==> src/rtl/lcd_frame_pkg.sv <==
// Shared definitions for the LCD output stage: run/stop FSM states and the
// default raster timing that the filter pipe windows are built from.
package lcd_frame_pkg;

    typedef enum logic [1:0] {
        IDLE     = 2'd0,
        WAIT_SOF = 2'd1,
        RUN      = 2'd2,
        STOPPING = 2'd3
    } frame_state_t;

    localparam int H_TOTAL_DEF   = 1056;
    localparam int H_SYNC_W_DEF  = 30;
    localparam int H_START_DEF   = 216;
    localparam int H_ACTIVE_DEF  = 640;
    localparam int V_TOTAL_DEF   = 525;
    localparam int V_SYNC_W_DEF  = 3;
    localparam int V_START_DEF   = 35;
    localparam int V_ACTIVE_DEF  = 480;
    localparam int READ_LEAD_DEF = 2;

    function automatic logic in_range(input int value, input int lo, input int hi);
        return (value >= lo) && (value <= hi);
    endfunction

endpackage

==> src/rtl/lcd_raster_counter.sv <==
// Half-rate pixel enable plus free-running H/V raster counters with wrap flags.
module lcd_raster_counter
    import lcd_frame_pkg::*;
#(
    parameter int H_TOTAL = H_TOTAL_DEF,
    parameter int V_TOTAL = V_TOTAL_DEF
) (
    input  logic        Clock,
    input  logic        Resetn,
    output logic        clock_en,
    output logic [10:0] h_count,
    output logic [9:0]  v_count,
    output logic        end_of_line,
    output logic        end_of_frame
);

    assign end_of_line  = clock_en && (h_count == 11'(H_TOTAL - 1));
    // High for the whole last line; qualify with end_of_line for the wrap point.
    assign end_of_frame = (v_count == 10'(V_TOTAL - 1));

    // NOTE: state is updated with <= so every reader in this edge sees the old value.
    always_ff @(posedge Clock or negedge Resetn) begin
        if (!Resetn) begin
            clock_en <= 1'b0;
            h_count  <= '0;
            v_count  <= '0;
        end else begin
            clock_en <= !clock_en;
            if (end_of_line) begin
                h_count <= '0;
                v_count <= end_of_frame ? 10'd0 : v_count + 10'd1;
            end else if (clock_en) begin
                h_count <= h_count + 11'd1;
            end
        end
    end

endmodule

==> src/rtl/lcd_frame_out.sv <==
// LCD raster timing and panel driver for the image filter pipe, with a
// start/stop FSM that only switches streaming at frame boundaries.
module lcd_frame_out
    import lcd_frame_pkg::*;
#(
    parameter int H_TOTAL   = H_TOTAL_DEF,
    parameter int H_SYNC_W  = H_SYNC_W_DEF,
    parameter int H_START   = H_START_DEF,
    parameter int H_ACTIVE  = H_ACTIVE_DEF,
    parameter int V_TOTAL   = V_TOTAL_DEF,
    parameter int V_SYNC_W  = V_SYNC_W_DEF,
    parameter int V_START   = V_START_DEF,
    parameter int V_ACTIVE  = V_ACTIVE_DEF,
    parameter int READ_LEAD = READ_LEAD_DEF
) (
    input  logic        Clock,
    input  logic        Resetn,
    input  logic        Enable,
    output logic        Clock_en,
    output logic [10:0] H_Count,
    output logic [9:0]  V_Count,
    output logic        Pipe_enable,
    output logic        oRead_out_en,
    input  logic [7:0]  R_in,
    input  logic [7:0]  G_in,
    input  logic [7:0]  B_in,
    output logic        LCD_HS,
    output logic        LCD_VS,
    output logic        LCD_DE,
    output logic [7:0]  LCD_R,
    output logic [7:0]  LCD_G,
    output logic [7:0]  LCD_B,
    output logic        Frame_done,
    output logic [15:0] Frame_count
);

    frame_state_t state;
    logic end_of_line, last_line, frame_point;
    logic streaming, v_active, de_next, read_next;
    int   h_pos, v_pos;

    lcd_raster_counter #(
        .H_TOTAL(H_TOTAL),
        .V_TOTAL(V_TOTAL)
    ) u_raster (
        .Clock       (Clock),
        .Resetn      (Resetn),
        .clock_en    (Clock_en),
        .h_count     (H_Count),
        .v_count     (V_Count),
        .end_of_line (end_of_line),
        .end_of_frame(last_line)
    );

    assign frame_point = end_of_line && last_line;
    assign streaming   = (state == RUN) || (state == STOPPING);
    assign h_pos       = int'(H_Count);
    assign v_pos       = int'(V_Count);
    assign v_active    = in_range(v_pos, V_START, V_START + V_ACTIVE - 1);
    assign de_next     = streaming && v_active
                         && in_range(h_pos, H_START, H_START + H_ACTIVE - 1);
    // The read window is the active window shifted READ_LEAD pixels earlier.
    assign read_next   = streaming && v_active
                         && in_range(h_pos, H_START - READ_LEAD,
                                     H_START + H_ACTIVE - 1 - READ_LEAD);

    // Panel outputs and the read strobe load on the edge that opens a Clock_en=1
    // cycle, so the strobe is a single-Clock pulse inside that cycle.
    always_ff @(posedge Clock or negedge Resetn) begin
        if (!Resetn) begin
            LCD_HS       <= 1'b1;
            LCD_VS       <= 1'b1;
            LCD_DE       <= 1'b0;
            LCD_R        <= '0;
            LCD_G        <= '0;
            LCD_B        <= '0;
            oRead_out_en <= 1'b0;
        end else if (!Clock_en) begin
            LCD_HS       <= (h_pos >= H_SYNC_W);
            LCD_VS       <= (v_pos >= V_SYNC_W);
            LCD_DE       <= de_next;
            LCD_R        <= de_next ? R_in : 8'd0;
            LCD_G        <= de_next ? G_in : 8'd0;
            LCD_B        <= de_next ? B_in : 8'd0;
            oRead_out_en <= read_next;
        end else begin
            oRead_out_en <= 1'b0;
        end
    end

    always_ff @(posedge Clock or negedge Resetn) begin
        if (!Resetn) begin
            state       <= IDLE;
            Pipe_enable <= 1'b0;
            Frame_done  <= 1'b0;
            Frame_count <= '0;
        end else begin
            Frame_done <= 1'b0;
            if (frame_point && streaming) begin
                Frame_done  <= 1'b1;
                Frame_count <= Frame_count + 16'd1;
            end
            case (state)
                IDLE: begin
                    if (Enable) state <= WAIT_SOF;
                end
                WAIT_SOF: begin
                    if (!Enable) begin
                        state <= IDLE;
                    end else if (frame_point) begin
                        state       <= RUN;
                        Pipe_enable <= 1'b1;
                    end
                end
                RUN: begin
                    if (!Enable) state <= STOPPING;
                end
                STOPPING: begin
                    if (Enable) begin
                        state <= RUN;
                    end else if (frame_point) begin
                        state       <= IDLE;
                        Pipe_enable <= 1'b0;
                    end
                end
                default: state <= IDLE;
            endcase
        end
    end

endmodule

==> config.mk <==
export PLATFORM = ihp-sg13g2
export DESIGN_NAME = lcd_frame_out
export DESIGN_NICKNAME = d
export VERILOG_FILES = /design/src/rtl/lcd_frame_pkg.sv /design/src/rtl/lcd_raster_counter.sv /design/src/rtl/lcd_frame_out.sv
export SDC_FILE = /design/constraint.sdc
export NUM_CORES = 1
export LEC_CHECK = 0
export BUFFER_PORTS_ARGS = -buffer_cell sg13g2_buf_1
export CAP_MARGIN = 40
export CELL_PAD_IN_SITES_DETAIL_PLACEMENT = 1
export CELL_PAD_IN_SITES_GLOBAL_PLACEMENT = 1
export CORE_MARGIN = 24
export CORE_UTILIZATION = 34
export DETAILED_ROUTE_END_ITERATION = 10
export PLACE_DENSITY = 0.73
export SYNTH_ARGS = -nofsm -noshare
export SYNTH_HDL_FRONTEND = slang
export SYNTH_HIERARCHICAL = 1
export SYNTH_SLANG_ARGS = --single-unit
==> constraint.sdc <==
create_clock -name Clock -period 2 [get_ports Clock]
set_input_delay 0.1 -clock Clock [delete_from_list [all_inputs] [get_ports Clock]]
set_output_delay 0.1 -clock Clock [all_outputs]
set_load 0.02 [all_outputs]
# Word-level counts from Yosys, hierarchy flattened
# Index checks and enable logic that the tools add are counted.
# word_totals
reg_bits	70
in_bits	27
wordCells	74
# op_classes
addsub	3
n_lt_le_gt_ge	8
eq_ne	13
n_mux	20
n_reduce_logical	16
# op_table
op	n
two-way mux 8 bit	3
greater-or-equal comparator 11 x 8 -> 1 bit (second input constant)	2
less-or-equal comparator 11 x 10 -> 1 bit (second input constant)	2
two-way mux 11 bit	2
adder 16 x 1 -> 16 bit (second input constant)	1
two-way mux 2 bit	6
!= test 2 bit (second input constant)	6
adder 11 x 1 -> 11 bit (second input constant)	1
equality test 11 bit (second input constant)	1
greater-or-equal comparator 11 x 5 -> 1 bit (second input constant)	1
adder 10 x 1 -> 10 bit (second input constant)	1
equality test 10 bit (second input constant)	1
greater-or-equal comparator 10 x 2 -> 1 bit (second input constant)	1
greater-or-equal comparator 10 x 6 -> 1 bit (second input constant)	1
less-or-equal comparator 10 bit (second input constant)	1
two-way mux 10 bit	1
logical AND 1 bit	9
case mux 2 bit (4 select lines)	1
two-way mux 1 bit	6
!= test 3 bit (second input constant)	2
AND reduction 5 bit	1
equality test 2 bit (second input constant)	2
AND reduction 4 bit	1
nonzero test 2 bit	2
other kinds (5)	5

# Longest topological paths before layout
# Gate-level depths: netlist of the first run.
# logic_depth
word_depth	6
depth_mapped	9
depth_no_buf	8

# Cells and area by module
# The synthesis of the first run kept the hierarchy.
# by_module_without_submodules
module	n_inst	cells_each	area_each_um2	seq_area_each_um2
lcd_frame_out	1	217	3924.5	2351.5
lcd_raster_counter	1	102	1895.9	1077.8

# Worst setup path before layout of the first run
# OpenSTA, ideal clock, no wires.
# synth_timing
kind	reg-to-reg
start	reg u_raster.clock_en
end	reg Frame_count[15]
t_arrival_ns	1.729
slack_ns	0.146
stages_incl_launch_ff	10
period_less_slack_ns	1.854
path_cell_list	dfrbpq_1 > and4_1 > buf_2 > nand4_1 > inv_1 > and4_1 > nand4_1 > nor4_2 > nand3_1 > xnor2_1
# synth_between
elab_chain_len	3
# synth_rtl
element	line_no	rtl
start, declared	lcd_raster_counter.sv:10	output logic clock_en,
start signal, assigned	lcd_raster_counter.sv:28	clock_en <= !clock_en;
logical AND 1 bit	lcd_raster_counter.sv:17	assign end_of_line = clock_en && (h_count == 11'(H_TOTAL - 1));
via end_of_line	lcd_frame_out.sv:38	logic end_of_line, last_line, frame_point;
logical AND 1 bit	lcd_frame_out.sv:55	assign frame_point = end_of_line && last_line;
logical AND 1 bit	lcd_frame_out.sv:99	if (frame_point && streaming) begin
end signal, assigned	lcd_frame_out.sv:101	Frame_count <= Frame_count + 16'd1;
end, declared	lcd_frame_out.sv:34	output logic [15:0] Frame_count
# The timed path passes the listed nets, and every way through them passes these cells.
# A chain may end at the register's enable or synchronous reset.

# Final worst setup path of the first run
# layout_timing
start	reg u_raster.v_count[4]
end	reg Frame_count[13]
# layout_between
elab_chain_len	3
# layout_rtl
element	line_no	rtl
start, declared	lcd_raster_counter.sv:12	output logic [9:0] v_count,
start signal, assigned	lcd_raster_counter.sv:31	v_count <= end_of_frame ? 10'd0 : v_count + 10'd1;
equality test 10 bit	lcd_raster_counter.sv:19	assign end_of_frame = (v_count == 10'(V_TOTAL - 1));
via last_line	lcd_frame_out.sv:38	
logical AND 1 bit	lcd_frame_out.sv:55	
logical AND 1 bit	lcd_frame_out.sv:99	
# The timed path passes the listed nets, and every way through them passes these cells.

==> results of run 1 <==
what timing repair did:
action / in CTS / in global routing
endpoints found under the setup margin: 0 / 2
hold buffers: 25 / 0
setup buffers: 0 / 2
hold endpoints to repair: 25 / 0
worst max-delay path, cell delays in order, from the launching register on:
cell and delay (ps):
dfrbpq_1 230, nor4_1 200, nand4_1 260, inv_1 170, and4_1 200, nand4_1 210, nor4_2 210, buf_1 120
xor2_1 110
per-layer routing:
metal,vias up,global-route usage [%],routed length [µm]
Metal5,-,0,0
Metal2,1284,13.77,6988
Metal3,8,10.29,6745
Metal4,0,0,57
Metal1,1479,-,-
power breakdown:
group	internal, mW	switching, mW
Combinational	0.0380	0.0287
Sequential	1.88	0.000249
Clock	0.616	0.402
path summary, 6_finish.rpt:
path,start,endpoint,cells past startpoint
worst min register to register,Frame_count[15]$_DFFE_PN0P_,Frame_count[15]$_DFFE_PN0P_,1
max in group asynchronous,Resetn,u_raster/h_count[10]$_DFFE_PN0P_,3
min in group Clock,Frame_count[15]$_DFFE_PN0P_,Frame_count[15]$_DFFE_PN0P_,1
worst max register to register,u_raster/v_count[4]$_DFFE_PN0P_,Frame_count[13]$_DFFE_PN0P_,8
worst max-delay path,u_raster/v_count[4]$_DFFE_PN0P_,Frame_count[13]$_DFFE_PN0P_,8
worst min-delay path,Resetn,LCD_G[2]$_DFFE_PN0N_,1
cells in the mapped netlist (all sizes together) (2+ instances only):
library cell	instances
xnor2	20
dfrbpq	70
and3	5
a21o	2
nand3b	3
a22oi	4
nor3	9
a21oi	2
inv	17
nand4	11
nand2	66
xor2	12
nand3	9
nor2	10
o21ai	38
and4	5
nor2b	3
and2	7
nor4	8
buf	12
state kept, by name, indices dropped and copies added (netlist names):
signal,count
Frame_done,1
state,2
LCD_G,8
Frame_count,16
oRead_out_en,1
LCD_R,8
u_raster/h_count,11
LCD_HS,1
u_raster/clock_en,1
u_raster/v_count,10
Pipe_enable,1
LCD_B,8
LCD_VS,1
LCD_DE,1
final cells by class:
type / instances / area, µm²
Inverter: 17 / 92.53
Sequential cell: 70 / 3429
Clock inverter: 10 / 54.43
Clock buffer: 17 / 391.9
Fill cell: 1135 / 8767
Multi-Input combinational cell: 220 / 2194
Timing Repair Buffer: 155 / 1357
placed cells by master, fill, tap and decap left out:
cell type	count
or3_1	1
a21o_1	2
nand3b_1	3
dfrbpq_1	70
mux2_2	1
buf_8	16
buf_1	127
nand4_1	11
nor2_1	10
xor2_1	12
a221oi_1	1
and2_1	7
nor3_1	8
o21ai_1	38
and4_2	1
or4_1	1
and4_1	4
nand3_1	9
a22oi_1	4
nor2b_1	3
nor4_1	6
a21oi_1	2
buf_2	3
inv_1	27
or2_1	1
buf_4	1
dlygate4sd3_1	25
nor4_2	2
nand2b_1	1
nor3_2	1
xnor2_1	20
and3_1	5
nand2_1	66
logic make-up (layout without fill, tap and decap cells):
logic type / after synthesis / count (layout)
buf+inv: 29 / 199
simple gates: 140 / 140
xor+xnor: 32 / 32
flops: 70 / 70
compound gates: 47 / 47
mux: 1 / 1
stage by stage:
stage / hold slack (ps) / util [%] / setup slack (ps)
floorplan: 197.0 / - / 146.3
global placement: 268.5 / 40.83 / 190.8
detailed placement: 274.0 / 40.83 / 125.5
CTS: 104.9 / 46.08 / 113.0
global route: 104.8 / 46.17 / 15.25
finish: 107.5 / 46.17 / 175.5
==> impl_metrics.env, run 1 <==
export IMPL_grt_first_pass_wirelength_mm=21.16
export IMPL_p_per_area_nw_per_um2=394.3
export IMPL_cts_max_level=4
export IMPL_synth_compound_area_share_pct=7.666
export IMPL_wl_mm=13.79
export IMPL_grt_pass1_vias=3124
export IMPL_clk_latency_ps=330
export IMPL_slew_headroom_pct=82.84
export IMPL_cts_sinks=70
export IMPL_r2r_setup_slack_ps=180
export IMPL_yosys_area_share_simple_pct=21.70
export IMPL_ys_seq_area_share_pct=58.92
export IMPL_setup_violations_final=0
export IMPL_max_freq_ghz=0.5481
export IMPL_report_power_total_mw=2.965
export IMPL_synth_xor_area_share_pct=7.980
export IMPL_placementRows=33
export IMPL_violations="max-fanout violations"
export IMPL_slew_violations=0
export IMPL_avgSynthCellArea_um2=18.25
export IMPL_skew_ps=2.675
export IMPL_grtUsageTotal_pct=5.926
export IMPL_drt_iter0_drc=93
export IMPL_overflow=0
export IMPL_outcome="finished, violations left"
export IMPL_chipWidth_um=178.8
export IMPL_worst_pin_slew_ps=430.3
export IMPL_ys_top_cells_by_area="dfrbpq_1 (59%), nand2_1 (8.2%), o21ai_1 (5.9%)"
export IMPL_yosysWarningCount=4
export IMPL_cts_made_buffers=17
export IMPL_critPathCaptureType="register"
export IMPL_finalCritPeriodShare_pct=91.23
export IMPL_cp_arrival_ps=2020
export IMPL_clk_pin_slew_ps=30
export IMPL_tns_ps=0
export IMPL_detail_route_drc_violations=0
export IMPL_ioPinCount=95
export IMPL_layout_drive_gt1_share_pct=5.112
export IMPL_first_pass_iters=4
export IMPL_p_leak_nw=539.2
export IMPL_crit_required_ps=2200
export IMPL_placed_cells_incl_taps=435
export IMPL_antenna_cells=0
export IMPL_syn_area_um2=5821
export IMPL_irDropWorstVdd_uv=6391
export IMPL_synth_cells=319
export IMPL_vias=2771
export IMPL_wl_per_cell_um=28.20
export IMPL_initial_utilization_pct=35.74
export IMPL_hold_viol=0
export IMPL_ctsResizeCount=0
export IMPL_hold_class="in2async"
export IMPL_gp_congestion=0.5371
export IMPL_finalInstanceArea_um2=7519
export IMPL_nets=508
export IMPL_ys_types=31
export IMPL_crit_path_max_fanout=7
export IMPL_grt_max_degree=17
export IMPL_io_buffers=94
export IMPL_synthFlopType="dfrbpq_1"
export IMPL_die_height_um=178.8
export IMPL_start_kind="register"
export IMPL_antenna_left=0
export IMPL_crit_type="reg2reg"
export IMPL_grt_antenna_before_repair=0
export IMPL_cap_violations=0
export IMPL_synth_top_area_share_pct=58.92
export IMPL_dp_hpwl_mm=10.65
export IMPL_placed_area_um2=6650
export IMPL_cts_tree="done"
export IMPL_syn_nets=346
export IMPL_root_buffer="buf_4"
export IMPL_vias_per_cell=5.667
export IMPL_min_period_ps=1825
export IMPL_areaGrowthSynthToFinish_pct=29.18
export IMPL_synth_area_mux_share_pct=0.3429
export IMPL_coreArea_um2=16290
export IMPL_finalNonFillerCells=489
export IMPL_tapCellCount=0
export IMPL_die_area_um2=31980
export IMPL_ys_ff_latch=70
export IMPL_drv_fanout=1
export IMPL_synth_top_area_cell="dfrbpq_1"
export IMPL_clockBufferDepth=2
export IMPL_synth_comb_area_leader="simple AND/OR/NAND/NOR gates"
export IMPL_grt_setup_unrepaired="false"
Power figures use the tool's default switching activity.
==> run 2: changes to the inputs <==
CORE_UTILIZATION = 42   (was 34)
PLACE_DENSITY = 0.87   (was 0.73)
==> impl_metrics.env, run 2 (same netlist as run 1, synthesis figures left out) <==
export IMPL_clk_pin_slew_ps=30
export IMPL_detail_route_drc_violations=0
export IMPL_placed_area_um2=6619
export IMPL_p_leak_nw=356.9
export IMPL_crit_type="reg2reg"
export IMPL_dr_wl_metal3_mm=6.470
export IMPL_cts_sinks=70
export IMPL_ioPinCount=95
export IMPL_initial_utilization_pct=43.65
export IMPL_mostFrequentLayoutCells="buf_1 (125), dfrbpq_1 (70), nand2_1 (66), o21ai_1 (38), inv_1 (27)"
export IMPL_start_kind="register"
export IMPL_nets=506
export IMPL_slew_headroom_pct=83.75
export IMPL_hold_viol=0
export IMPL_place_ws_ps=153.8
export IMPL_grt_setup_unrepaired="false"
export IMPL_grt_max_degree=17
export IMPL_cts_made_buffers=17
export IMPL_grt_pass1_vias=3099
export IMPL_drt_iter0_drc=131
export IMPL_finalCritPeriodShare_pct=91.79
export IMPL_ctsResizeCount=0
export IMPL_wl_per_cell_um=29.97
export IMPL_chipWidth_um=165.7
export IMPL_overflow=0
export IMPL_io_buffers=94
export IMPL_hold_class="in2async"
export IMPL_grt_antenna_before_repair=0
export IMPL_r2r_end="Frame_count[11]$_DFFE_PN0P_"
export IMPL_cp_arrival_ps=2050
export IMPL_antenna_cells=0
export IMPL_crit_required_ps=2210
export IMPL_areaGrowthSynthToFinish_pct=28.90
export IMPL_skew_ps=5.610
export IMPL_cap_violations=0
export IMPL_antenna_left=0
export IMPL_max_freq_ghz=0.5447
export IMPL_placed_cells_incl_taps=431
export IMPL_layout_drive_gt1_share_pct=5.339
export IMPL_gp_congestion=0.5454
export IMPL_dp_hpwl_mm=10.71
export IMPL_vias_per_cell=5.926
export IMPL_critPathCapture="Frame_count[11]$_DFFE_PN0P_"
export IMPL_r2r_cells=8
export IMPL_top_layer="Metal4"
export IMPL_worst_pin_slew_ps=407.3
export IMPL_fin_ws_ps=164.1
export IMPL_setup_violations_final=0
export IMPL_layout_commonest_cell="buf_1"
export IMPL_clockBufferDepth=2
export IMPL_r2r_setup_slack_ps=160
export IMPL_wl_mm=14.60
export IMPL_largest_reg_flops=16
export IMPL_cts_max_level=4
export IMPL_vias=2886
export IMPL_coreArea_um2=13340
export IMPL_top_register="Frame_count"
export IMPL_tapCellCount=0
export IMPL_wirelength_metal2_mm=7.917
export IMPL_grtUsageTotal_pct=7.395
export IMPL_cts_tree="done"
export IMPL_finalInstanceArea_um2=7503
export IMPL_top_regs="Frame_count x16, u_raster/h_count x11, u_raster/v_count x10"
export IMPL_slew_violations=0
export IMPL_grt_first_pass_wirelength_mm=22.85
export IMPL_p_per_area_nw_per_um2=395.1
export IMPL_min_period_ps=1836
export IMPL_clk_latency_ps=340
export IMPL_violations="max-fanout violations"
export IMPL_outcome="finished, violations left"
export IMPL_tns_ps=0
export IMPL_finalNonFillerCells=487
export IMPL_die_area_um2=27460
export IMPL_startpoint="u_raster/h_count[9]$_DFFE_PN0P_"
export IMPL_die_height_um=165.7
export IMPL_drv_fanout=1
export IMPL_critPathCaptureType="register"
export IMPL_r2r_start="u_raster/h_count[9]$_DFFE_PN0P_"
export IMPL_irDropWorstVdd_uv=5158
export IMPL_placementRows=30
export IMPL_first_pass_iters=4
export IMPL_crit_path_max_fanout=7
export IMPL_root_buffer="buf_4"
export IMPL_dr_wl_metal4_um=209
run 2: metrics by stage:
stage / hold WS (ps) / power (mW) / util (%)
after floorplan: 197.0 / 1.899 / -
final: 17.02 / 2.964 / 56.26
after CTS: 11.72 / 2.973 / 55.92
after detailed placement: 274.1 / 1.934 / 49.63
after global placement: 268.0 / 1.933 / 49.63
after global routing: 14.60 / 3.049 / 56.26
run 2: timing repair:
action | 4_1_cts | 5_1_grt
setup endpoints to repair | 0 | 2
setup buffers | 0 | 5
endpoints found under the hold margin | 24 | 0
hold buffers | 24 | 0
run 2: routing by layer:
metal | vias to the layer above | global-route usage [%]
Metal3 | 32 | 11.40
Metal1 | 1476 | -
Metal2 | 1378 | 18.90
Metal5 | - | 0
Metal4 | 0 | 0.1115
run 2: worst min path at each step:
stage / from / endpoint / slack [ps] / cells past startpoint
after floorplan: Resetn / Frame_count[0]$_DFFE_PN0P_ / 200 / 0
after global placement: B_in[0] / LCD_B[0]$_DFFE_PN0N_ / 270 / 3
after detailed placement: R_in[5] / LCD_R[5]$_DFFE_PN0N_ / 270 / 3
after CTS: Enable / state[0]$_DFFE_PN0P_ / 10 / 3
after global routing: Enable / state[0]$_DFFE_PN0P_ / 10 / 3
final: Resetn / LCD_B[5]$_DFFE_PN0N_ / 20 / 1
run 2: layout make-up:
type                       instances  area [µm²]
fill                             893        5833
sequential                        70        3429
multi-input combinational        220        2194
timing repair buffer             153        1341
clock buffer                      17       391.9
inverter                          17       92.53
clock inverter                    10       54.43
run 2: report_power, final:
part	switching, mW	internal, mW
clock network	0.403	0.618
logic	0.0286	0.0366
registers	0.000236	1.88
total	0.432	2.53
run 2: worst max-delay path, cell delays in order, from the launching register on:
cell and delay [ps]:
dfrbpq_1 240, nor4_2 250, nand4_1 200, inv_1 160, nand3_1 220, nor3_2 200
and4_1 220, nand3_1 100, xnor2_1 120
==> run 3: changes to the inputs <==
clock period = 2.07 ns   (was 2 ns; I/O delays follow)
==> impl_metrics.env, run 3 (same netlist as run 1, synthesis figures left out) <==
export IMPL_gp_congestion=0.5404
export IMPL_clk_latency_ps=330
export IMPL_irDropWorstVdd_uv=6045
export IMPL_mostFrequentLayoutCells="buf_1 (124), dfrbpq_1 (70), nand2_1 (66), o21ai_1 (38), inv_1 (27)"
export IMPL_overflow=0
export IMPL_top_register="Frame_count"
export IMPL_timing_hold_ws_ps=33.75
export IMPL_antenna_cells=0
export IMPL_areaGrowthSynthToFinish_pct=28.37
export IMPL_first_pass_iters=4
export IMPL_placed_area_um2=6633
export IMPL_ioPinCount=95
export IMPL_critPathCaptureType="register"
export IMPL_slew_headroom_pct=81.87
export IMPL_grt_max_degree=17
export IMPL_crit_type="reg2reg"
export IMPL_placementRows=30
export IMPL_cp_arrival_ps=2050
export IMPL_place_ws_ps=240.8
export IMPL_layout_commonest_cell="buf_1"
export IMPL_final_core_util_pct=56.03
export IMPL_cts_made_buffers=17
export IMPL_cts_setup_buffers=0
export IMPL_die_height_um=165.7
export IMPL_layout_drive_gt1_share_pct=4.959
export IMPL_tapCellCount=0
export IMPL_grt_antenna_before_repair=0
export IMPL_hold_class="in2reg"
export IMPL_grtUsageTotal_pct=7.371
export IMPL_dr_wl_metal3_mm=6.769
export IMPL_finalCritPeriodShare_pct=88.74
export IMPL_grt_setup_unrepaired="false"
export IMPL_r2r_setup_slack_ps=230
export IMPL_io_buffers=94
export IMPL_top_regs="Frame_count x16, u_raster/h_count x11, u_raster/v_count x10"
export IMPL_start_kind="register"
export IMPL_antenna_left=0
export IMPL_grt_pass1_vias=3141
export IMPL_wl_mm=14.62
export IMPL_coreArea_um2=13340
export IMPL_crit_required_ps=2280
export IMPL_violations="max-fanout violations"
export IMPL_crit_path_max_fanout=7
export IMPL_chipWidth_um=165.7
export IMPL_vias=2877
export IMPL_grt_first_pass_wirelength_mm=23.16
export IMPL_cts_max_level=4
export IMPL_worst_pin_slew_ps=454.5
export IMPL_clk_pin_slew_ps=30
export IMPL_finalInstanceArea_um2=7472
export IMPL_dr_wl_metal4_um=91
export IMPL_hold_viol=0
export IMPL_vias_per_cell=5.944
export IMPL_wirelength_metal2_mm=7.760
export IMPL_min_period_ps=1837
export IMPL_outcome="finished, violations left"
export IMPL_wl_per_cell_um=30.21
export IMPL_cts_sinks=70
export IMPL_max_freq_ghz=0.5444
export IMPL_detail_route_drc_violations=0
export IMPL_skew_ps=3.055
export IMPL_fin_ws_ps=233.0
export IMPL_p_per_area_nw_per_um2=383.1
export IMPL_tns_ps=0
export IMPL_initial_utilization_pct=43.65
export IMPL_slew_violations=0
export IMPL_drt_iter0_drc=139
export IMPL_largest_reg_flops=16
export IMPL_ctsResizeCount=0
export IMPL_dp_hpwl_mm=10.70
export IMPL_root_buffer="buf_4"
export IMPL_cts_tree="done"
export IMPL_nets=503
export IMPL_die_area_um2=27460
export IMPL_clockBufferDepth=2
export IMPL_cap_violations=0
export IMPL_setup_violations_final=0
export IMPL_p_leak_nw=357.1
export IMPL_drv_fanout=1
## run 3: power by group
| part | total, mW | internal, mW | switching (mW) |
|---|---|---|---|
| Clock | 0.983 | 0.597 | 0.386 |
| Sequential | 1.81 | 1.81 | 0.000246 |
| Combinational | 0.0651 | 0.0355 | 0.0295 |
| Total | 2.86 | 2.45 | 0.415 |
## run 3: routing by layer
layer	part of all wire [%]	track usage [%]	up-vias
Metal1	-	-	1471
Metal2	53	18.47	1382
Metal3	46	11.73	24
Metal4	0.62	0	0
Metal5	0	0	-
## run 3: layout make-up
type                    instances  area, µm²
flip-flops and latches         70       3429
inverters                      17      92.53
multi-input cells             220       2194
fillers                       894       5864
clock buffers                  17      391.9
clock inverters                10      54.43
repair buffers                150       1310
## run 3: critical path: stages, from the launching register on
cell	delay, ps
dfrbpq_1	220
nor4_1	180
nand4_1	260
inv_1	170
nand3_1	240
nor3_2	200
and4_1	220
nand3_1	100
xnor2_1	120
## run 3: per-stage QoR
step	std cells	total power, mW
2_1_floorplan	319	1.835
3_3_place_gp	433	1.868
3_5_place_dp	433	1.869
4_1_cts	484	2.872
5_1_grt	484	2.949
6_report	484	2.863
## run 3: final timing paths
| kind | cells after the start | startpoint | endpoint |
|---|---|---|---|
| setup / recovery | 8 | u_raster/v_count[4]$_DFFE_PN0P_ | Frame_count[11]$_DFFE_PN0P_ |
| hold / removal | 3 | Enable | state[0]$_DFFE_PN0P_ |
| setup reg to reg | 8 | u_raster/v_count[4]$_DFFE_PN0P_ | Frame_count[11]$_DFFE_PN0P_ |
| hold reg to reg | 1 | Frame_count[15]$_DFFE_PN0P_ | Frame_count[15]$_DFFE_PN0P_ |
| max in group asynchronous | 3 | Resetn | u_raster/v_count[0]$_DFFE_PN0P_ |
| min in group asynchronous | 1 | Resetn | LCD_G[0]$_DFFE_PN0N_ |
## run 3: repair_timing
item,4_1_cts,5_1_grt
hold buffers,24,0
setup endpoints to repair,0,1
endpoints found under the hold margin,24,0
